[src/rtl/gg_pcm_pkg.sv]
// Shared types and constants for the PCM decision/sequencing controller.
package gg_pcm_pkg;

  localparam int MB_WORDS = 24;
  localparam int BITS_W   = 16;
  localparam int DATA_W   = 128;
  localparam int CNT_W    = 5;

  // 256 luma + 128 chroma samples at 8 bits, plus mb_type/alignment overhead.
  localparam int PCM_HDR_BITS = 16;
  localparam logic [BITS_W-1:0] PCM_THRESH_NOM = BITS_W'(3072 + PCM_HDR_BITS);

  typedef enum logic [1:0] {
    S_IDLE  = 2'd0,
    S_PCM   = 2'd1,
    S_DRAIN = 2'd2
  } state_t;

  function automatic logic pcm_decide(input logic              force_pcm,
                                      input logic [BITS_W-1:0] bits,
                                      input logic [BITS_W-1:0] thresh);
    return force_pcm | (bits >= thresh);
  endfunction

endpackage

[src/rtl/gg_pcm_ctrl_if.sv]
// Decision, header, PCM-in and PCM-out streams of the PCM controller.
interface gg_pcm_ctrl_if;
  import gg_pcm_pkg::*;

  logic [BITS_W-1:0] d_bits;
  logic              d_valid;
  logic              d_ready;
  logic              h_pcm;
  logic              h_valid;
  logic              h_ready;
  logic [DATA_W-1:0] s_data;
  logic              s_last;
  logic              s_valid;
  logic              s_ready;
  logic [DATA_W-1:0] m_data;
  logic              m_last;
  logic              m_valid;
  logic              m_ready;

  modport master (
    output d_bits, d_valid, h_ready, s_data, s_last, s_valid, m_ready,
    input  d_ready, h_pcm, h_valid, s_ready, m_data, m_last, m_valid
  );

  modport slave (
    input  d_bits, d_valid, h_ready, s_data, s_last, s_valid, m_ready,
    output d_ready, h_pcm, h_valid, s_ready, m_data, m_last, m_valid
  );

endinterface

[src/rtl/gg_sat_cnt.sv]
// Saturating up-counter with asynchronous active-high reset.
module gg_sat_cnt #(
  parameter int W = 16
) (
  input  logic         clk,
  input  logic         reset,
  input  logic         inc,
  output logic [W-1:0] cnt
);

  logic [W-1:0] cnt_q;
  logic [W-1:0] cnt_d;

  always_comb begin
    cnt_d = cnt_q;
    if (inc && (cnt_q != {W{1'b1}})) begin
      cnt_d = cnt_q + W'(1);
    end
  end

  always_ff @(posedge clk or posedge reset) begin
    if (reset) begin
      cnt_q <= '0;
    end else begin
      cnt_q <= cnt_d;
    end
  end

  assign cnt = cnt_q;

endmodule

[src/rtl/gg_pcm_ctrl.sv]
// Per-MB PCM decision: forwards or drains each MB's PCM words and emits a header token.
// Define GG_PCM_STATS_EN to enable the saturating PCM/total MB counters.
module gg_pcm_ctrl
  import gg_pcm_pkg::*;
(
  input  logic              clk,
  input  logic              reset,
  input  logic [BITS_W-1:0] cfg_pcm_thresh,
  input  logic              cfg_force_pcm,
  gg_pcm_ctrl_if.slave      io,
  output logic              err_len,
  output logic [15:0]       stat_pcm_mbs,
  output logic [15:0]       stat_tot_mbs
);

  state_t           state_q, state_d;
  logic [CNT_W-1:0] cnt_q, cnt_d;
  logic             err_q, err_d;

  logic             pcm_sel;
  logic             fire;
  logic [CNT_W-1:0] cnt_inc;
  logic             at_max;
  logic             end_cond;
  logic             mb_end;

  assign pcm_sel  = pcm_decide(cfg_force_pcm, io.d_bits, cfg_pcm_thresh);
  assign cnt_inc  = cnt_q + CNT_W'(1);
  assign at_max   = (cnt_inc == CNT_W'(MB_WORDS));
  assign end_cond = io.s_last | at_max;
  assign mb_end   = fire & end_cond;

  always_comb begin
    state_d    = state_q;
    cnt_d      = cnt_q;
    err_d      = err_q;
    fire       = 1'b0;
    io.d_ready = 1'b0;
    io.h_valid = 1'b0;
    io.h_pcm   = 1'b0;
    io.s_ready = 1'b0;
    io.m_data  = '0;
    io.m_valid = 1'b0;
    io.m_last  = 1'b0;

    case (state_q)
      S_IDLE: begin
        io.h_valid = io.d_valid;
        io.h_pcm   = pcm_sel;
        io.d_ready = io.h_ready;
        if (io.d_valid && io.h_ready) begin
          state_d = pcm_sel ? S_PCM : S_DRAIN;
        end
      end
      S_PCM: begin
        io.m_data  = io.s_data;
        io.m_valid = io.s_valid;
        io.s_ready = io.m_ready;
        io.m_last  = io.s_valid & end_cond;
        fire       = io.s_valid & io.m_ready;
      end
      S_DRAIN: begin
        io.s_ready = 1'b1;
        fire       = io.s_valid;
      end
      default: state_d = S_IDLE;
    endcase

    if (fire) begin
      cnt_d = cnt_inc;
    end
    // An early s_last and a missing s_last at the 24th beat both flag a length error.
    if (mb_end) begin
      cnt_d   = '0;
      state_d = S_IDLE;
      if (io.s_last ^ at_max) begin
        err_d = 1'b1;
      end
    end
  end

  always_ff @(posedge clk or posedge reset) begin
    if (reset) begin
      state_q <= S_IDLE;
      cnt_q   <= '0;
      err_q   <= 1'b0;
    end else begin
      state_q <= state_d;
      cnt_q   <= cnt_d;
      err_q   <= err_d;
    end
  end

  assign err_len = err_q;

`ifdef GG_PCM_STATS_EN
  logic pcm_end;
  assign pcm_end = mb_end & (state_q == S_PCM);

  gg_sat_cnt #(.W(16)) u_cnt_pcm (
    .clk   (clk),
    .reset (reset),
    .inc   (pcm_end),
    .cnt   (stat_pcm_mbs)
  );

  gg_sat_cnt #(.W(16)) u_cnt_tot (
    .clk   (clk),
    .reset (reset),
    .inc   (mb_end),
    .cnt   (stat_tot_mbs)
  );
`else
  assign stat_pcm_mbs = 16'd0;
  assign stat_tot_mbs = 16'd0;
`endif

endmodule

[src/flat_wrapper.sv]
// flat-port wrapper written by rule: the top's interface ports become plain ports
module gg_pcm_ctrl_flat import gg_pcm_pkg::*;
  (clk, reset, cfg_pcm_thresh, cfg_force_pcm, err_len, stat_pcm_mbs, stat_tot_mbs, io_d_bits, io_d_valid, io_h_ready, io_s_data, io_s_last, io_s_valid, io_m_ready, io_d_ready, io_h_pcm, io_h_valid, io_s_ready, io_m_data, io_m_last, io_m_valid);
  gg_pcm_ctrl_if io_i ();
  input  logic clk;
  input  logic reset;
  input  logic [BITS_W-1:0] cfg_pcm_thresh;
  input  logic cfg_force_pcm;
  output logic err_len;
  output logic [15:0] stat_pcm_mbs;
  output logic [15:0] stat_tot_mbs;
  input wire logic [$bits(io_i.d_bits)-1:0] io_d_bits;
  input wire logic [$bits(io_i.d_valid)-1:0] io_d_valid;
  input wire logic [$bits(io_i.h_ready)-1:0] io_h_ready;
  input wire logic [$bits(io_i.s_data)-1:0] io_s_data;
  input wire logic [$bits(io_i.s_last)-1:0] io_s_last;
  input wire logic [$bits(io_i.s_valid)-1:0] io_s_valid;
  input wire logic [$bits(io_i.m_ready)-1:0] io_m_ready;
  output wire logic [$bits(io_i.d_ready)-1:0] io_d_ready;
  output wire logic [$bits(io_i.h_pcm)-1:0] io_h_pcm;
  output wire logic [$bits(io_i.h_valid)-1:0] io_h_valid;
  output wire logic [$bits(io_i.s_ready)-1:0] io_s_ready;
  output wire logic [$bits(io_i.m_data)-1:0] io_m_data;
  output wire logic [$bits(io_i.m_last)-1:0] io_m_last;
  output wire logic [$bits(io_i.m_valid)-1:0] io_m_valid;
  assign io_i.d_bits = io_d_bits;
  assign io_i.d_valid = io_d_valid;
  assign io_i.h_ready = io_h_ready;
  assign io_i.s_data = io_s_data;
  assign io_i.s_last = io_s_last;
  assign io_i.s_valid = io_s_valid;
  assign io_i.m_ready = io_m_ready;
  assign io_d_ready = io_i.d_ready;
  assign io_h_pcm = io_i.h_pcm;
  assign io_h_valid = io_i.h_valid;
  assign io_s_ready = io_i.s_ready;
  assign io_m_data = io_i.m_data;
  assign io_m_last = io_i.m_last;
  assign io_m_valid = io_i.m_valid;
  gg_pcm_ctrl u_core (.clk(clk), .reset(reset), .cfg_pcm_thresh(cfg_pcm_thresh), .cfg_force_pcm(cfg_force_pcm), .io(io_i), .err_len(err_len), .stat_pcm_mbs(stat_pcm_mbs), .stat_tot_mbs(stat_tot_mbs));
endmodule
[config.mk]
export PLATFORM = asap7
export DESIGN_NAME = gg_pcm_ctrl_flat
export DESIGN_NICKNAME = d
export VERILOG_FILES = /design/src/rtl/gg_pcm_pkg.sv /design/src/rtl/gg_pcm_ctrl_if.sv /design/src/rtl/gg_sat_cnt.sv /design/src/rtl/gg_pcm_ctrl.sv /design/src/flat_wrapper.sv
export SDC_FILE = /design/constraint.sdc
export NUM_CORES = 1
export LEC_CHECK = 0
export ABC_AREA = 1
export BUFFER_PORTS_ARGS = -buffer_cell BUFx2_ASAP7_75t_R
export CAP_MARGIN = 20
export CORE_MARGIN = 3
export CORE_UTILIZATION = 34
export CORNER = BC
export CTS_BUF_LIST = BUFx4_ASAP7_75t_R
export DETAILED_ROUTE_END_ITERATION = 8
export PLACE_DENSITY = 0.91
export SYNTH_ARGS = -nofsm -noshare
export SYNTH_HDL_FRONTEND = slang
export SYNTH_SLANG_ARGS = --single-unit
export TNS_END_PERCENT = 30
[constraint.sdc]
# times in ps, capacitances in fF
create_clock -name clk -period 220 [get_ports clk]
set_clock_uncertainty 15 [all_clocks]
set_input_delay 44 -clock clk [delete_from_list [all_inputs] [get_ports clk]]
set_output_delay 44 -clock clk [all_outputs]
set_load 0.5 [all_outputs]
[asap7_excerpts/config.mk]
# Excerpt of asap7/config.mk
# The design's config.mk overrides what is set with ?=.
export DONT_USE_CELLS          = *x1p*_ASAP7* *xp*_ASAP7*
export DONT_USE_CELLS          += SDF* ICG*
export PLACE_DENSITY ?= 0.60
export MIN_ROUTING_LAYER       ?= M2
export MIN_CLK_ROUTING_LAYER   ?= M4
export MAX_ROUTING_LAYER       ?= M7
[asap7_excerpts/tech.lef]
# Excerpt of asap7/lef/asap7_tech_1x_201209.lef
LAYER M2
  TYPE ROUTING ;
  DIRECTION HORIZONTAL ;
  WIDTH 0.018 ;
  PITCH 0.045 0.036 ;
END M2
LAYER M3
  TYPE ROUTING ;
  DIRECTION VERTICAL ;
  PITCH 0.036 ;
  WIDTH 0.018 ;
END M3
LAYER M4
  TYPE ROUTING ;
  DIRECTION HORIZONTAL ;
  PITCH 0.048 ;
  WIDTH 0.024 ;
END M4
LAYER M5
  TYPE ROUTING ;
  DIRECTION VERTICAL ;
  PITCH 0.048 ;
  WIDTH 0.024 ;
END M5
LAYER M6
  TYPE ROUTING ;
  DIRECTION HORIZONTAL ;
  PITCH 0.064 ;
  WIDTH 0.032 ;
END M6
LAYER M7
  TYPE ROUTING ;
  DIRECTION VERTICAL ;
  PITCH 0.064 ;
  WIDTH 0.032 ;
  TYPE ROUTING ;
  DIRECTION VERTICAL ;
END M7
# Excerpt of asap7/lef/asap7sc7p5t_28_R_1x_220121a.lef
SITE asap7sc7p5t
  CLASS CORE ;
  SIZE 0.054 BY 0.270 ;
END asap7sc7p5t
[asap7_excerpts/setRC.tcl]
# Excerpt of asap7/setRC.tcl
# kohm/um and fF/um, for estimates until the routed wires are extracted.
set_layer_rc -layer M2 -resistance 4.62311E-02 -capacitance 1.84542E-01
set_layer_rc -layer M3 -resistance 3.63251E-02 -capacitance 1.53955E-01
set_layer_rc -layer M4 -resistance 2.03083E-02 -capacitance 1.89434E-01
set_layer_rc -layer M5 -resistance 1.93005E-02 -capacitance 1.71593E-01
set_layer_rc -layer M6 -resistance 1.18619E-02 -capacitance 1.76146E-01
set_layer_rc -layer M7 -resistance 1.25311E-02 -capacitance 1.47030E-01
set_wire_rc -signal -resistance 3.23151E-02 -capacitance 1.73323E-01
set_wire_rc -clock -resistance 5.13971E-02 -capacitance 1.44549E-01
[asap7_excerpts/cells.lib]
/* Excerpt of the cell library that the flow read, with its values unchanged. It holds, for a
   selection of cell families, the type with the most instances after synthesis of the first run. It
   also covers part of the worst setup path after synthesis of the first run. Delay tables are given
   for some arcs of that path, cut to the rows and columns near its slews and loads. Where several
   tables fit an arc's edges, the slowest sets its delay; tables that set no delay on this path are
   left out. Further tables are examples, with their first few index points only. Units and nominal
   conditions, the same in each file, are given once. Everything else is left out. */
/* asap7/lib/NLDM/asap7sc7p5t_AO_RVT_FF_nldm_211120.lib.gz */
library (asap7sc7p5t_AO_RVT_FF_nldm_211120) {
  delay_model : table_lookup;
  capacitive_load_unit (1,ff);
  leakage_power_unit : "1pW";
  time_unit : "1ps";
  voltage_unit : "1V";
  input_threshold_pct_fall : 50;
  input_threshold_pct_rise : 50;
  nom_temperature : 0;
  nom_voltage : 0.77;
  output_threshold_pct_fall : 50;
  output_threshold_pct_rise : 50;
  slew_lower_threshold_pct_fall : 10;
  slew_lower_threshold_pct_rise : 10;
  slew_upper_threshold_pct_fall : 90;
  slew_upper_threshold_pct_rise : 90;
  operating_conditions (PVT_0P77V_0C) {
    process : 1;
    temperature : 0;
    voltage : 0.77;
  }
  lu_table_template (delay_template_7x7_x1) {
    variable_1 : input_net_transition;
    variable_2 : total_output_net_capacitance;
  }
  cell (AO21x2_ASAP7_75t_R) {
    area : 0.10206;
    pin (Y) {
      direction : output;
      function : "(A1 * A2) + (B)";
      max_capacitance : 92.16;
      timing () {
        related_pin : "B";
        timing_sense : positive_unate;
        timing_type : combinational;
        when : "(!A1 * A2)";
        cell_fall (delay_template_7x7_x1) {
          index_1 ("10, 20");
          index_2 ("2.88, 5.76");
          values ( \
            "21.7976, 25.9234", \
            "24.0298, 28.1465" \
          );
        }
      }
    }
    pin (A1) {
      direction : input;
      capacitance : 0.619635;
    }
    pin (A2) {
      direction : input;
      capacitance : 0.635558;
    }
    pin (B) {
      direction : input;
      capacitance : 0.635811;
    }
  }
}
/* asap7/lib/NLDM/asap7sc7p5t_INVBUF_RVT_FF_nldm_220122.lib.gz */
library (asap7sc7p5t_INVBUF_RVT_FF_nldm_211120) {
  lu_table_template (delay_template_7x7_x1) {
    variable_1 : input_net_transition;
    variable_2 : total_output_net_capacitance;
  }
  power_lut_template (power_template_7x7_x1) {
    variable_1 : input_transition_time;
    variable_2 : total_output_net_capacitance;
  }
  cell (BUFx2_ASAP7_75t_R) {
    area : 0.0729;
    leakage_power () {
      value : 86.9786;
    }
    pin (Y) {
      direction : output;
      function : "A";
      max_capacitance : 92.16;
      internal_power () {
        related_pin : "A";
        rise_power (power_template_7x7_x1) {
          index_1 ("5, 10");
          index_2 ("1.44, 2.88, 5.76");
          values ( \
            "0.225307, 0.235589, 0.246502", \
            "0.218563, 0.227516, 0.237905" \
          );
        }
      }
    }
    pin (A) {
      direction : input;
      capacitance : 0.577042;
    }
  }
  cell (INVx1_ASAP7_75t_R) {
    area : 0.04374;
    leakage_power () {
      value : 32.6162;
    }
    pin (Y) {
      direction : output;
      function : "!A";
      max_capacitance : 46.08;
    }
    pin (A) {
      direction : input;
      capacitance : 0.683716;
    }
  }
  cell (INVx2_ASAP7_75t_R) {
    area : 0.05832;
    pin (Y) {
      direction : output;
      function : "!A";
      max_capacitance : 92.16;
      timing () {
        related_pin : "A";
        timing_sense : negative_unate;
        timing_type : combinational;
        cell_rise (delay_template_7x7_x1) {
          index_1 ("20, 40");
          index_2 ("2.88, 5.76");
          values ( \
            "11.2629, 15.8389", \
            "14.9511, 21.1601" \
          );
        }
      }
    }
    pin (A) {
      direction : input;
      capacitance : 1.32045;
    }
  }
}
/* asap7/lib/NLDM/asap7sc7p5t_SIMPLE_RVT_FF_nldm_211120.lib.gz */
library (asap7sc7p5t_SIMPLE_RVT_FF_nldm_250407) {
  lu_table_template (delay_template_7x7) {
    variable_1 : input_net_transition;
    variable_2 : total_output_net_capacitance;
  }
  power_lut_template (power_template_7x7) {
    variable_1 : input_transition_time;
    variable_2 : total_output_net_capacitance;
  }
  cell (AND2x4_ASAP7_75t_R) {
    area : 0.1458;
    pin (Y) {
      direction : output;
      function : "(A * B)";
      max_capacitance : 184.32;
      timing () {
        related_pin : "A";
        timing_sense : positive_unate;
        timing_type : combinational;
        cell_fall (delay_template_7x7) {
          index_1 ("5, 10, 20, 40");
          index_2 ("2.88, 5.76");
          values ( \
            "14.2719, 16.503", \
            "15.9704, 18.202", \
            "19.2737, 21.5035", \
            "24.3851, 26.717" \
          );
        }
      }
    }
    pin (A) {
      direction : input;
      capacitance : 1.12829;
    }
    pin (B) {
      direction : input;
      capacitance : 1.0873;
    }
  }
  cell (AND3x1_ASAP7_75t_R) {
    area : 0.08748;
    cell_leakage_power : 64.4823;
    leakage_power () {
      value : 64.4823;
    }
    pin (Y) {
      direction : output;
      function : "(A * B * C)";
      max_capacitance : 46.08;
      internal_power () {
        related_pin : "C";
        rise_power (power_template_7x7) {
          index_1 ("5, 10");
          index_2 ("0.72, 1.44");
          values ( \
            "0.362125, 0.371959", \
            "0.351447, 0.361175" \
          );
        }
      }
    }
    pin (A) {
      direction : input;
      capacitance : 0.653322;
    }
    pin (B) {
      direction : input;
      capacitance : 0.612447;
    }
    pin (C) {
      direction : input;
      capacitance : 0.645417;
    }
  }
  cell (NAND2x2_ASAP7_75t_R) {
    area : 0.1458;
    pin (Y) {
      direction : output;
      function : "(!A) + (!B)";
      max_capacitance : 92.16;
      timing () {
        related_pin : "B";
        timing_sense : negative_unate;
        timing_type : combinational;
        cell_rise (delay_template_7x7) {
          index_1 ("10, 20, 40");
          index_2 ("2.88, 5.76, 11.52, 23.04");
          values ( \
            "10.0419, 14.0515, 21.8378, 37.182", \
            "12.9648, 17.418, 25.23, 40.6147", \
            "17.103, 22.9483, 32.1045, 47.5638" \
          );
        }
      }
    }
    pin (A) {
      direction : input;
      capacitance : 2.09909;
    }
    pin (B) {
      direction : input;
      capacitance : 2.22176;
    }
  }
  cell (NOR2x2_ASAP7_75t_R) {
    area : 0.1458;
    pin (Y) {
      direction : output;
      function : "(!A * !B)";
      max_capacitance : 92.16;
      timing () {
        related_pin : "B";
        timing_sense : negative_unate;
        timing_type : combinational;
        cell_fall (delay_template_7x7) {
          index_1 ("10, 20, 40");
          index_2 ("1.44, 2.88, 5.76");
          values ( \
            "7.20706, 9.18673, 12.7118", \
            "8.93499, 11.553, 15.7468", \
            "11.2469, 14.6501, 20.1329" \
          );
        }
      }
    }
    pin (A) {
      direction : input;
      capacitance : 2.10831;
    }
    pin (B) {
      direction : input;
      capacitance : 2.22658;
    }
  }
}
/* asap7/lib/NLDM/asap7sc7p5t_SEQ_RVT_FF_nldm_220123.lib */
library (asap7sc7p5t_SEQ_RVT_FF_nldm_220123) {
  lu_table_template (delay_template_7x7) {
    variable_1 : input_net_transition;
    variable_2 : total_output_net_capacitance;
  }
  cell (DFFASRHQNx1_ASAP7_75t_R) {
    area : 0.37908;
    pin (QN) {
      direction : output;
      function : "IQN";
      max_capacitance : 46.08;
      timing () {
        related_pin : "CLK";
        timing_sense : non_unate;
        timing_type : rising_edge;
        cell_fall (delay_template_7x7) {
          index_1 ("5, 10");
          index_2 ("2.88, 5.76");
          values ( \
            "46.7566, 56.3899", \
            "48.2945, 57.9249" \
          );
        }
      }
    }
    pin (CLK) {
      direction : input;
      capacitance : 0.503152;
    }
    pin (D) {
      direction : input;
      capacitance : 0.623429;
    }
    pin (RESETN) {
      direction : input;
      capacitance : 0.802909;
    }
    pin (SETN) {
      direction : input;
      capacitance : 1.16446;
    }
    ff (IQN,IQNN) {
      clear : "!SETN";
      clocked_on : "CLK";
      next_state : "!D";
      preset : "!RESETN";
    }
  }
}
; Use of the excerpt's cells after synthesis of the first run
[synth_cells_by_type]
columns = cell, count, total_area_um2
row1 = AND3x1, 135, 11.810
row2 = BUFx2, 60, 4.374
row3 = INVx1, 31, 1.356
row4 = DFFASRHQNx1, 8, 3.033
row5 = NAND2x2, 3, 0.437
row6 = NOR2x2, 3, 0.437
row7 = INVx2, 3, 0.175
row8 = AND2x4, 1, 0.146
row9 = AO21x2, 1, 0.102
row10 = other types (16), 90, 9.506
row11 = total, 335, 31.376

; Worst setup path after synthesis of the first run, arc by arc
; Ideal clock, no wire load.
[synth_launch]
path_type = register to register
launch_clock_arrival_ps = 0.0
[synth_arcs]
columns = cell, arc, edges, input_slew_ps, output_load_fF, arc_delay_ps, t_out_ps
row1 = DFFASRHQNx1, CLK->QN, rise->fall, 0.0, 4.27, 49.9, 49.9
row2 = INVx2, A->Y, fall->rise, 33.4, 2.91, 13.8, 63.7
row3 = NOR2x1, B->Y, rise->fall, 16.7, 1.68, 11.3, 75.0
row4 = AO21x2, B->Y, fall->fall, 13.1, 3.33, 23.1, 98.1
row5 = NAND2x2, B->Y, fall->rise, 12.8, 5.86, 15.1, 113.3
row6 = NOR2x2, B->Y, rise->fall, 22.3, 2.91, 11.9, 125.2
row7 = NAND2x2, B->Y, fall->rise, 18.6, 3.40, 13.3, 138.5
row8 = NOR2x2, B->Y, rise->fall, 17.3, 3.24, 11.4, 150.0
row9 = AND2x4, A->Y, fall->fall, 18.9, 2.11, 18.3, 168.3
row10 = NOR2x2, A->Y, fall->rise, 6.6, 0.62, 6.1, 174.4
[synth_path_end]
arrival_ps = 174.4
required_time_ps = 190.1
slack_ps = 15.7

==> out/qor_table.md, run 1 <==
| Step | Item | Reported |
| --- | --- | --- |
| run status | Status | finished with violations |
| run status | Violations in the final reports | negative setup slack |
| yosys | Main area contributors after synthesis | AND3x1_ASAP7_75t_R (38%), BUFx2_ASAP7_75t_R (14%), DFFASRHQNx1_ASAP7_75t_R (9.7%) |
| critical path | CP peak stage delay | 48 ps |
| critical path | WP buf/inv | 2 |
| layout | Area added between synthesis and finish | 94.3% |
| floorplan | Number of I/O pins | 335 |
| route | Post-detailed-routing wire length | 2.25 mm |
| placement | Weighted congestion at the end of routability-driven global placement | 0.535 |
| global route | First-pass GRT wire length | 2.99 mm |
| layout | Antenna cell count | 0 |
| sta | Hold violation count in the final report | 0 |
| sta | Fin crit period | 226 ps |
| yosys | Total number of yosys warnings | 1 |
| yosys | Synth top cells by count | AND3x1_ASAP7_75t_R (135), BUFx2_ASAP7_75t_R (60), INVx1_ASAP7_75t_R (31) |
| floorplan | Placeable core area | 87.7 um^2 |
| clock tree | CTS H-tree lvls | 1 |
| critical path | Top Family by Delay on Critical Path | flip-flops |
| clock tree | Number of clock buffers inserted by TritonCTS | 3 |
| layout | Area taken by multi-input logic gates | 22.6 um^2 |
| floorplan | Horizontal extent of the die | 15.6 um |
| route | DRC violation count after routing | 0 |
| sta | Least setup slack across all paths after layout | -5.72 ps |
| sta | Final setup fails | 121 |
| clock tree | Clock Latency Late Sink | 34 ps |
| global route | Maximum number of pins on one net before global-route repair | 45 |
| layout | Share of final-layout standard cells stronger than drive strength 1 | 57.8% |
| layout | Number of nets in the final layout | 826 |
| clock tree | Clock tree root driver cell | BUFx4_ASAP7_75t_R |
| floorplan | Num rows | 34 |
| yosys | Post-synthesis area per instance | 0.0937 um^2 |
| global route | Vias in the first global route | 4155 |
| worst hold path | Worst hold path class | primary input to asynchronous set/reset pin |
| yosys | Leading area contributor after synthesis | AND3x1_ASAP7_75t_R |
| route | Total number of vias | 4468 |
| clock tree | TritonCTS clock tree | done |
| sta | Final Max Slew Viols | 0 |
| placement | IO buf count | 302 |
| yosys | Mapped Cells | 335 |
| layout | Number of fillers in the final layout | 427 |
| global route | Overall overflow remaining after global route | 0 |
| critical path | Setup Crit Path Kind | flop to primary output |
| global route | Total routing resource utilization after global routing | 10.2% |
| yosys | Post-synthesis instance area | 31.4 um^2 |
| route | Per-cell routed wire length | 3.11 um |
| yosys | Most common cell in the synthesized netlist | AND3x1_ASAP7_75t_R |
| clock tree | Number of buffers between clock root and the deepest sink | 2 |
| sta | Transition time at the pin with the least slew margin | 72.2 ps |
| floorplan | Die area | 244 um^2 |
| route | Pre-Repair DR Iteration Count | 5 |
| critical path | CP Cell Sequence | BUFx10, AND3x1, BUFx2 |
| placement | Number of placed cells counting well taps | 703 |
| yosys | Predominant post-synthesis flop cell | DFFASRHQNx1_ASAP7_75t_R |
| floorplan | Vertical extent of the die | 15.6 um |
| yosys | Part of the Yosys area used for sequential elements | 9.67% |
| route | Post-DR vias/cell | 6.17 |
| yosys | Area share of the largest cell type after synthesis | 37.6% |
| critical path | Largest fanout of any net on the critical path | 44 |
| layout | Non-filler instance count after layout | 724 |
| route | Post-DRT Antenna Nets | 0 |
| layout | Seq. cell area | 3.03 um^2 |
| yosys | Unique masters post-synth | 25 |
| critical path | Worst Setup Start Kind | flop |
| critical path | Arrival time of the worst setup path | 167 ps |
| sta | Unrepaired setup endpoints after global routing | yes |
| sta | Highest Clock Rate | 4.43 GHz |
| critical path | Crit end category | primary output |
| critical path | CP max stage cell | DFFASRHQNx1_ASAP7_75t_R |
| pwr | Power Dens Cells | 22800 nW/um^2 |
| sta | Share of the cycle needed by the critical path after routing | 103% |
| yosys | Post-synthesis async set-or-reset flop share | 100% |
| critical path | Crit path required time | 161 ps |
| yosys | Register bit count reported by yosys | 8 |
| floorplan | Initial core utilization | 35.8% |
| clock tree | Cts hold-fix bufs | 0 |
| pwr | Largest voltage drop on the vdd net | 7.02 mV |
| job | Total of max-cap violations | 0 |
| pwr | Standby leakage power | 42.6 nW |
| clock tree | Clock slew at reported path FFs | 10 ps |
| clock tree | Number of sinks handled by clock tree synthesis | 8 |
| sta | Worst slew slack as a fraction of its limit | 77.4% |
| route | Detailed Route Iter0 Violations | 108 |
| pwr | Design Power | 1.39 mW |
| placement | Post-detailed-placement half-perimeter wirelength | 1.98 mm |
==> logic make-up after synthesis <==
family | Yosys count | synth area share, %
AOI/OAI and AO/OA | 28 | 10.5
and+or+nand+nor | 193 | 55.7
buffers and inverters | 95 | 19.3
other | 2 | 0.279
xor gates and xnor gates | 9 | 4.60
DFF | 8 | 9.67
==> worst paths after layout <==
check	start	endpoint	slack [ps]	cells past startpoint
max in group asynchronous	reset	u_core.state_q[1]	176	2
worst max register to register	u_core.state_q[0]	u_core.cnt_q[3]	5	10
worst min-delay path	reset	u_core.cnt_q[0]	5	2
worst min register to register	u_core.err_len	u_core.err_len	22	1
min in group clk	io_s_valid	u_core.cnt_q[4]	16	3
worst max-delay path	u_core.state_q[1]	io_m_data[46]	-6	3
==> per-layer routing <==
layer / vias to the layer above / wire length [um] / track usage, %
M5: 2 / 261 / 6.60
M3: 518 / 840 / 17.1
M1: 1683 / - / -
M6: 0 / 0 / 0
M7: - / 0 / 0
M4: 151 / 599 / 13.7
M2: 2114 / 552 / 14.4
==> area by class of cell <==
cell class | instances | share of cell area [%]
Clock buffer | 3 | 0.502
Timing Repair Buffer | 341 | 48.6
Multi-Input combinational cell | 230 | 37.0
Sequential cell | 8 | 4.97
Tap cell | 68 | 3.25
Inverter | 34 | 2.75
Tie cell | 40 | 2.87
==> stage by stage <==
step / hold slack, ps / utilization (%) / worst slack, ps / cell area (um^2) / setup TNS, ps
floorplan: 20.8 / - / 15.7 / 33.0 / 0
global placement: 21.8 / 62.6 / -9.71 / 54.9 / -9.71
detailed placement: 22.0 / 62.6 / -11.1 / 54.9 / -11.1
CTS: 4.68 / 67.5 / -5.03 / 59.3 / -320
global route: 5.26 / 69.5 / -11.2 / 61.0 / -1042
finish: 4.71 / 69.5 / -5.72 / 61.0 / -377
==> worst register-to-register path: cells and delay by family (launching register included) <==
| family | cells | stage delay (ps) |
|---|---|---|
| compound gates | 1 | 23 |
| buf+inv | 2 | 30 |
| flops | 1 | 45 |
| simple gates | 7 | 90 |
==> sequential cells by signal, indices dropped and copies added, names as in the netlist <==
signal	count
u_core.err_len	1
u_core.state_q	2
u_core.cnt_q	5
==> cells in the final DEF (no fill, tap or decap) <==
cell / synthesis / layout
AND2x2_ASAP7_75t_R: 5 / 4
AND2x4_ASAP7_75t_R: 1 / 2
AND3x1_ASAP7_75t_R: 135 / 135
AND4x1_ASAP7_75t_R: 1 / 1
AO21x1_ASAP7_75t_R: 3 / 3
AO21x2_ASAP7_75t_R: 1 / 1
AOI211x1_ASAP7_75t_R: 1 / 1
AOI21x1_ASAP7_75t_R: 7 / 7
AOI22x1_ASAP7_75t_R: 2 / 2
BUFx10_ASAP7_75t_R: 0 / 2
BUFx12f_ASAP7_75t_R: 0 / 6
BUFx16f_ASAP7_75t_R: 0 / 3
BUFx2_ASAP7_75t_R: 60 / 212
BUFx24_ASAP7_75t_R: 0 / 1
BUFx3_ASAP7_75t_R: 0 / 107
BUFx4_ASAP7_75t_R: 0 / 3
BUFx6f_ASAP7_75t_R: 1 / 10
DFFASRHQNx1_ASAP7_75t_R: 8 / 8
INVx1_ASAP7_75t_R: 31 / 26
INVx2_ASAP7_75t_R: 3 / 6
INVx4_ASAP7_75t_R: 0 / 1
INVx5_ASAP7_75t_R: 0 / 1
NAND2x1_ASAP7_75t_R: 22 / 20
NAND2x2_ASAP7_75t_R: 3 / 5
NOR2x1_ASAP7_75t_R: 20 / 17
NOR2x2_ASAP7_75t_R: 3 / 6
NOR3x1_ASAP7_75t_R: 2 / 2
OAI21x1_ASAP7_75t_R: 14 / 14
OR5x1_ASAP7_75t_R: 1 / 1
TIEHIx1_ASAP7_75t_R: 1 / 8
TIELOx1_ASAP7_75t_R: 1 / 32
XNOR2x2_ASAP7_75t_R: 8 / 8
XOR2x2_ASAP7_75t_R: 1 / 1
==> report_power, final <==
group          internal [mW]  switching, mW
Clock                 0.0324         0.0186
Sequential            0.0772         0.0126
Combinational          0.732          0.517
==> timing repair <==
item                                    CTS  global route
endpoints found under the hold margin     0             0
pin swaps                                27            39
setup buffers                             9             1
resized for setup                        81            57
endpoints found under the setup margin  132           132
cloned                                    5             3
No activity file was read; power rests on OpenSTA's default activity.
==> inputs of run 2 (changes only) <==
--- a/config.mk
+++ b/config.mk
@@ -12,6 +12,7 @@
 export CORE_UTILIZATION = 34
 export CORNER = BC
 export CTS_BUF_LIST = BUFx4_ASAP7_75t_R
+export CTS_CLUSTER_SIZE = 12
 export DETAILED_ROUTE_END_ITERATION = 8
 export PLACE_DENSITY = 0.91
 export SYNTH_ARGS = -nofsm -noshare
==> constraint.sdc (replaced) <==
# times in ps, capacitances in fF
create_clock -name clk -period 210 [get_ports clk]
set_clock_uncertainty 15 [all_clocks]
set_input_delay 42 -clock clk [delete_from_list [all_inputs] [get_ports clk]]
set_output_delay 42 -clock clk [all_outputs]
set_load 0.5 [all_outputs]
==> out/qor_table.md, run 2 (synthesized netlist as in run 1, its figures left out) <==
| Step | Item | Reported |
| --- | --- | --- |
| run status | Status | finished with violations |
| run status | Violations in the final reports | negative setup slack |
| clock tree | TritonCTS clock tree | done |
| pwr | Standby leakage power | 42.8 nW |
| sta | Least setup slack across all paths after layout | -19.7 ps |
| sta | Final setup fails | 135 |
| route | Routed length on M3 | 805 um |
| sta | Final Max Slew Viols | 0 |
| sta | Share of the cycle needed by the critical path after routing | 109% |
| layout | Most flop-heavy register | u_core.cnt_q |
| layout | Share of final-layout standard cells stronger than drive strength 1 | 57.3% |
| sta | Hold violation count in the final report | 0 |
| global route | Total routing resource utilization after global routing | 10.4% |
| floorplan | Placeable core area | 87.7 um^2 |
| route | Per-cell routed wire length | 3.08 um |
| layout | Area added between synthesis and finish | 94.3% |
| floorplan | Number of I/O pins | 335 |
| layout | Leading cell type in the layout, fill and taps excluded | BUFx2_ASAP7_75t_R |
| critical path | Arrival time of the worst setup path | 173 ps |
| clock tree | Number of sinks handled by clock tree synthesis | 8 |
| clock tree | CTS H-tree lvls | 1 |
| worst hold path | Worst hold path class | primary input to asynchronous set/reset pin |
| clock tree | Clock slew at reported path FFs | 9 ps |
| route | Pre-Repair DR Iteration Count | 4 |
| critical path | Setup Crit Path Kind | flop to primary output |
| sta | Setup total negative slack | -2156 ps |
| clock tree | Number of buffers between clock root and the deepest sink | 2 |
| sta | Unrepaired setup endpoints after global routing | yes |
| floorplan | Die area | 244 um^2 |
| floorplan | Initial core utilization | 35.8% |
| pwr | Largest voltage drop on the vdd net | 7.62 mV |
| critical path | Worst Setup Start Kind | flop |
| pwr | Power Dens Cells | 23900 nW/um^2 |
| placement | Post-detailed-placement half-perimeter wirelength | 1.96 mm |
| global route | Maximum number of pins on one net before global-route repair | 50 |
| floorplan | Horizontal extent of the die | 15.6 um |
| floorplan | Num rows | 34 |
| critical path | Setup slack of the most critical reg-to-reg path | -10 ps |
| sta | Fin crit period | 230 ps |
| critical path | Crit path required time | 153 ps |
| sta | Worst-case hold slack | 1.92 ps |
| route | M4 wire len | 579 um |
| floorplan | Vertical extent of the die | 15.6 um |
| layout | Commonest cells after routing, fill and taps aside | BUFx2_ASAP7_75t_R (231), AND3x1_ASAP7_75t_R (135), BUFx3_ASAP7_75t_R (88) |
| route | Post-detailed-routing wire length | 2.24 mm |
| route | Post-DR vias/cell | 6.10 |
| global route | Vias in the first global route | 4265 |
| sta | Transition time at the pin with the least slew margin | 49.1 ps |
| critical path | Crit end category | primary output |
| sta | Highest Clock Rate | 4.35 GHz |
| placement | Weighted congestion at the end of routability-driven global placement | 0.541 |
| clock tree | Clock tree root driver cell | BUFx4_ASAP7_75t_R |
| clock tree | Cts hold-fix bufs | 0 |
| layout | Flip-flop count of the largest register after layout | 5 |
| layout | Number of nets in the final layout | 830 |
| sta | Worst slew slack as a fraction of its limit | 84.7% |
| global route | Overall overflow remaining after global route | 0 |
| placement | IO buf count | 302 |
| layout | Antenna cell count | 0 |
| route | Post-DRT Antenna Nets | 0 |
| clock tree | Number of clock buffers inserted by TritonCTS | 3 |
| critical path | Largest fanout of any net on the critical path | 4 |
| route | Detailed Route Iter0 Violations | 98 |
| global route | First-pass GRT wire length | 3.04 mm |
| route | Total number of vias | 4443 |
| route | Routed length on M2 | 573 um |
| clock tree | Clock Latency Late Sink | 34 ps |
| job | Total of max-cap violations | 0 |
| route | DRC violation count after routing | 0 |
==> run 2: changes by cell type in the layout (fill, tap and decap cells not counted), moves of 2 or more <==
cell and delta:
BUFx10_ASAP7_75t_R -2, INVx3_ASAP7_75t_R +3, NOR2x1_ASAP7_75t_R +3, NOR2x2_ASAP7_75t_R -3, BUFx4f_ASAP7_75t_R +2, BUFx4_ASAP7_75t_R +3
BUFx2_ASAP7_75t_R +19, INVx2_ASAP7_75t_R -2, BUFx12f_ASAP7_75t_R +2, BUFx3_ASAP7_75t_R -19
==> run 2: final timing paths <==
| path | from | to | cells past startpoint |
|---|---|---|---|
| max | u_core.state_q[0] | io_m_last | 6 |
| min | reset | u_core.cnt_q[2] | 2 |
| max reg2reg | u_core.state_q[1] | u_core.cnt_q[3] | 10 |
| min reg2reg | u_core.err_len | u_core.err_len | 1 |
| max in group asynchronous | reset | u_core.state_q[1] | 2 |
| min in group clk | io_s_last | u_core.err_len | 4 |
==> run 2: routing by layer <==
layer	vias to the layer above	part of all wire [%]	track usage [%]
M1	1691	-	-
M2	2095	26	15.4
M3	519	36	16.8
M4	138	26	13.2
M5	0	13	7.20
M6	0	0	0
M7	-	0	0
==> run 2: timing repair <==
| action | in CTS | in global routing |
|---|---|---|
| setup buffers | 8 | 2 |
| endpoints found under the setup margin | 134 | 141 |
| pin swaps | 22 | 20 |
| cloned | 10 | 0 |
| resized for setup | 79 | 28 |
==> run 2: area by class of cell <==
cell class,instances,area [um^2]
Sequential cell,8,3.03
Clock buffer,3,0.306
Tap cell,68,1.98
Fill cell,427,26.8
Multi-Input combinational cell,230,22.4
Timing Repair Buffer,345,29.9
Inverter,34,1.63
Tie cell,40,1.75
==> run 2: through the flow <==
stage                     utilization (%)  std cells  instance area [um^2]  power (mW)  worst slack [ps]
final                                69.5        728                  61.0        1.46             -19.7
after global routing                 69.5        728                  61.0        1.52             -26.5
after CTS                            68.6        726                  60.2        1.42             -19.5
after detailed placement             62.9        705                  55.2        1.12             -18.0
after global placement               62.9        705                  55.2        1.11             -15.7
after floorplan                         -        373                  33.0       0.675              5.73
==> run 2: power by group <==
group	switching, mW	internal, mW
Sequential	0.0153	0.0809
Clock	0.0193	0.0340
Combinational	0.541	0.767
Total	0.575	0.881
==> run 2: critical path: stages (launching register included) <==
cell                     delay (ps)
DFFASRHQNx1_ASAP7_75t_R          45
INVx2_ASAP7_75t_R                15
BUFx6f_ASAP7_75t_R               16
BUFx12f_ASAP7_75t_R              12
AND3x1_ASAP7_75t_R               21
AND2x2_ASAP7_75t_R               16
BUFx3_ASAP7_75t_R                12
==> inputs of run 3 (changes only) <==
--- a/config.mk
+++ b/config.mk
@@ -14,6 +14,7 @@
 export CTS_BUF_LIST = BUFx4_ASAP7_75t_R
 export CTS_CLUSTER_SIZE = 12
 export DETAILED_ROUTE_END_ITERATION = 8
+export MAX_ROUTING_LAYER = M5
 export PLACE_DENSITY = 0.91
 export SYNTH_ARGS = -nofsm -noshare
 export SYNTH_HDL_FRONTEND = slang
==> out/qor_table.md, run 3 (synthesized netlist as in run 1, its figures left out) <==
| Step | Item | Reported |
| --- | --- | --- |
| critical path | Arrival time of the worst setup path | 172 ps |
| critical path | Setup slack of the most critical reg-to-reg path | -18 ps |
| pwr | Largest voltage drop on the vdd net | 8.38 mV |
| floorplan | Initial core utilization | 35.8% |
| route | Per-cell routed wire length | 3.14 um |
| layout | Flip-flop count of the largest register after layout | 5 |
| global route | Overall overflow remaining after global route | 0 |
| pwr | Sw frac | 38.9% |
| route | Pre-Repair DR Iteration Count | 4 |
| critical path | Cell count of the worst reg-to-reg path | 11 |
| layout | Area added between synthesis and finish | 102% |
| route | DRC violation count after routing | 0 |
| route | Detailed Route Iter0 Violations | 81 |
| run status | Status | finished with violations |
| clock tree | Clock Latency Late Sink | 35 ps |
| floorplan | Placeable core area | 87.7 um^2 |
| critical path | Crit Reg-Reg Endpoint | u_core.cnt_q[3] |
| pwr | Internal portion of total power | 0.937 mW |
| clock tree | Number of buffers between clock root and the deepest sink | 2 |
| clock tree | Number of sinks handled by clock tree synthesis | 8 |
| route | Post-detailed-routing wire length | 2.32 mm |
| sta | Fin crit period | 229 ps |
| critical path | Crit path required time | 153 ps |
| sta | Worst slew slack as a fraction of its limit | 84.8% |
| critical path | CP max stage cell | DFFASRHQNx1_ASAP7_75t_R |
| route | Routed length on M3 | 923 um |
| critical path | CP peak stage delay | 45 ps |
| global route | First-pass GRT wire length | 3.02 mm |
| pwr | Design Power | 1.53 mW |
| placement | Post-Place Setup Slack | -20.3 ps |
| critical path | Setup Crit Path Kind | flop to primary output |
| floorplan | Horizontal extent of the die | 15.6 um |
| job | Total of max-cap violations | 0 |
| pwr | Standby leakage power | 46.2 nW |
| floorplan | Vertical extent of the die | 15.6 um |
| clock tree | Clock slew at reported path FFs | 9 ps |
| pwr | Power Dens Cells | 24300 nW/um^2 |
| sta | Final setup fails | 141 |
| layout | Antenna cell count | 0 |
| worst hold path | Worst hold path class | primary input to asynchronous set/reset pin |
| global route | Total routing resource utilization after global routing | 13.5% |
| pwr | Fraction of power consumed by the clock network | 3.5% |
| floorplan | Number of I/O pins | 335 |
| clock tree | CTS H-tree lvls | 1 |
| sta | Unrepaired setup endpoints after global routing | yes |
| clock tree | TritonCTS clock tree | done |
| layout | Commonest cells after routing, fill and taps aside | BUFx2_ASAP7_75t_R (222), AND3x1_ASAP7_75t_R (135), BUFx3_ASAP7_75t_R (101) |
| route | Routed length on M2 | 689 um |
| route | Total number of vias | 4595 |
| layout | Most flop-heavy register | u_core.cnt_q |
| critical path | Worst Setup Start Kind | flop |
| sta | Highest Clock Rate | 4.37 GHz |
| sta | Hold violation count in the final report | 0 |
| route | Post-DR vias/cell | 6.23 |
| critical path | Crit end category | primary output |
| critical path | Startpoint of the worst register-to-register path | u_core.state_q[0] |
| placement | Post-detailed-placement half-perimeter wirelength | 1.94 mm |
| sta | Least setup slack across all paths after layout | -18.9 ps |
| floorplan | Num rows | 34 |
| sta | Transition time at the pin with the least slew margin | 48.5 ps |
| pwr | Fraction of power consumed by sequential logic | 6.1% |
| clock tree | Cts hold-fix bufs | 0 |
| critical path | Largest fanout of any net on the critical path | 13 |
| critical path | CP Cell Sequence | INVx2, BUFx6f, BUFx16f, AND3x1, BUFx3 |
| layout | Number of nets in the final layout | 840 |
| pwr | Psw | 0.597 mW |
| global route | Maximum number of pins on one net before global-route repair | 50 |
| layout | Leading cell type in the layout, fill and taps excluded | BUFx2_ASAP7_75t_R |
| run status | Violations in the final reports | negative setup slack |
| pwr | Part of the power in combinational logic | 90.4% |
| layout | Share of final-layout standard cells stronger than drive strength 1 | 58.5% |
| clock tree | Clock tree root driver cell | BUFx4_ASAP7_75t_R |
| route | M4 wire len | 481 um |
| placement | Weighted congestion at the end of routability-driven global placement | 0.563 |
| route | Post-DRT Antenna Nets | 0 |
| clock tree | Number of clock buffers inserted by TritonCTS | 3 |
| sta | Share of the cycle needed by the critical path after routing | 109% |
| placement | IO buf count | 302 |
| sta | Final Max Slew Viols | 0 |
| global route | Vias in the first global route | 4176 |
| floorplan | Die area | 244 um^2 |
## run 3: power groups by stage
stage               clock (mW)  combinational (mW)  sequential (mW)
global placement             0                1.01           0.0980
detailed placement           0                1.02           0.0987
finish                  0.0532                1.39           0.0942
floorplan                    0               0.566            0.109
CTS                     0.0536                1.28           0.0943
global route            0.0563                1.44           0.0957
## run 3: per-stage QoR
stage          setup TNS (ps)  cells  utilization, %  instance area (um^2)  hold WS (ps)
5_1_grt                 -2645    738            72.1                  63.2          3.93
3_3_place_gp            -15.8    705            62.9                  55.2          21.8
4_1_cts                 -1949    728            69.2                  60.7          2.75
6_report                -1953    738            72.1                  63.2          3.21
2_1_floorplan               0    373               -                  33.0          20.8
3_5_place_dp            -20.3    705            62.9                  55.2          24.0
## run 3: final cells by class
type                            instances  area [um^2]
Timing Repair Buffer                  355         31.9
Multi-Input combinational cell        230         22.6
Sequential cell                         8         3.03
Tie cell                               40         1.75
Clock buffer                            3        0.306
Tap cell                               68         1.98
Inverter                               34         1.68
Fill cell                             366         24.5
## run 3: worst max-delay path, delay by kind of cell (launching register included)
family | cells | cell delay (ps)
DFF | 1 | 45
buffers and inverters | 4 | 69
and+or+nand+nor | 1 | 19
## run 3: worst max path at each step
| stage | start | endpoint | slack [ps] | cells after the start |
|---|---|---|---|---|
| after detailed placement | cfg_pcm_thresh[15] | io_h_pcm | -20 | 12 |
| after floorplan | u_core.state_q[0] | u_core.cnt_q[3] | 6 | 9 |
| after global routing | u_core.state_q[0] | u_core.cnt_q[3] | -25 | 11 |
| after global placement | cfg_pcm_thresh[15] | io_h_pcm | -16 | 12 |
| final | u_core.state_q[0] | io_m_data[53] | -19 | 5 |
| after CTS | u_core.state_q[0] | io_m_data[73] | -18 | 5 |
## run 3: repair_timing
action / 4_1_cts / 5_1_grt
resized for setup: 91 / 48
setup endpoints to repair: 134 / 141
pin swaps: 34 / 35
cloned: 9 / 4
endpoints found under the hold margin: 0 / 0
setup buffers: 11 / 6
## run 3: per-layer routing
layer / GRT usage (%) / vias to the layer above / part of all wire [%]
M1: - / 1711 / -
M2: 18.0 / 2218 / 30
M3: 18.1 / 534 / 40
M4: 9.95 / 132 / 21
M5: 5.45 / 0 / 9.7
M6: - / 0 / 0
M7: - / - / 0
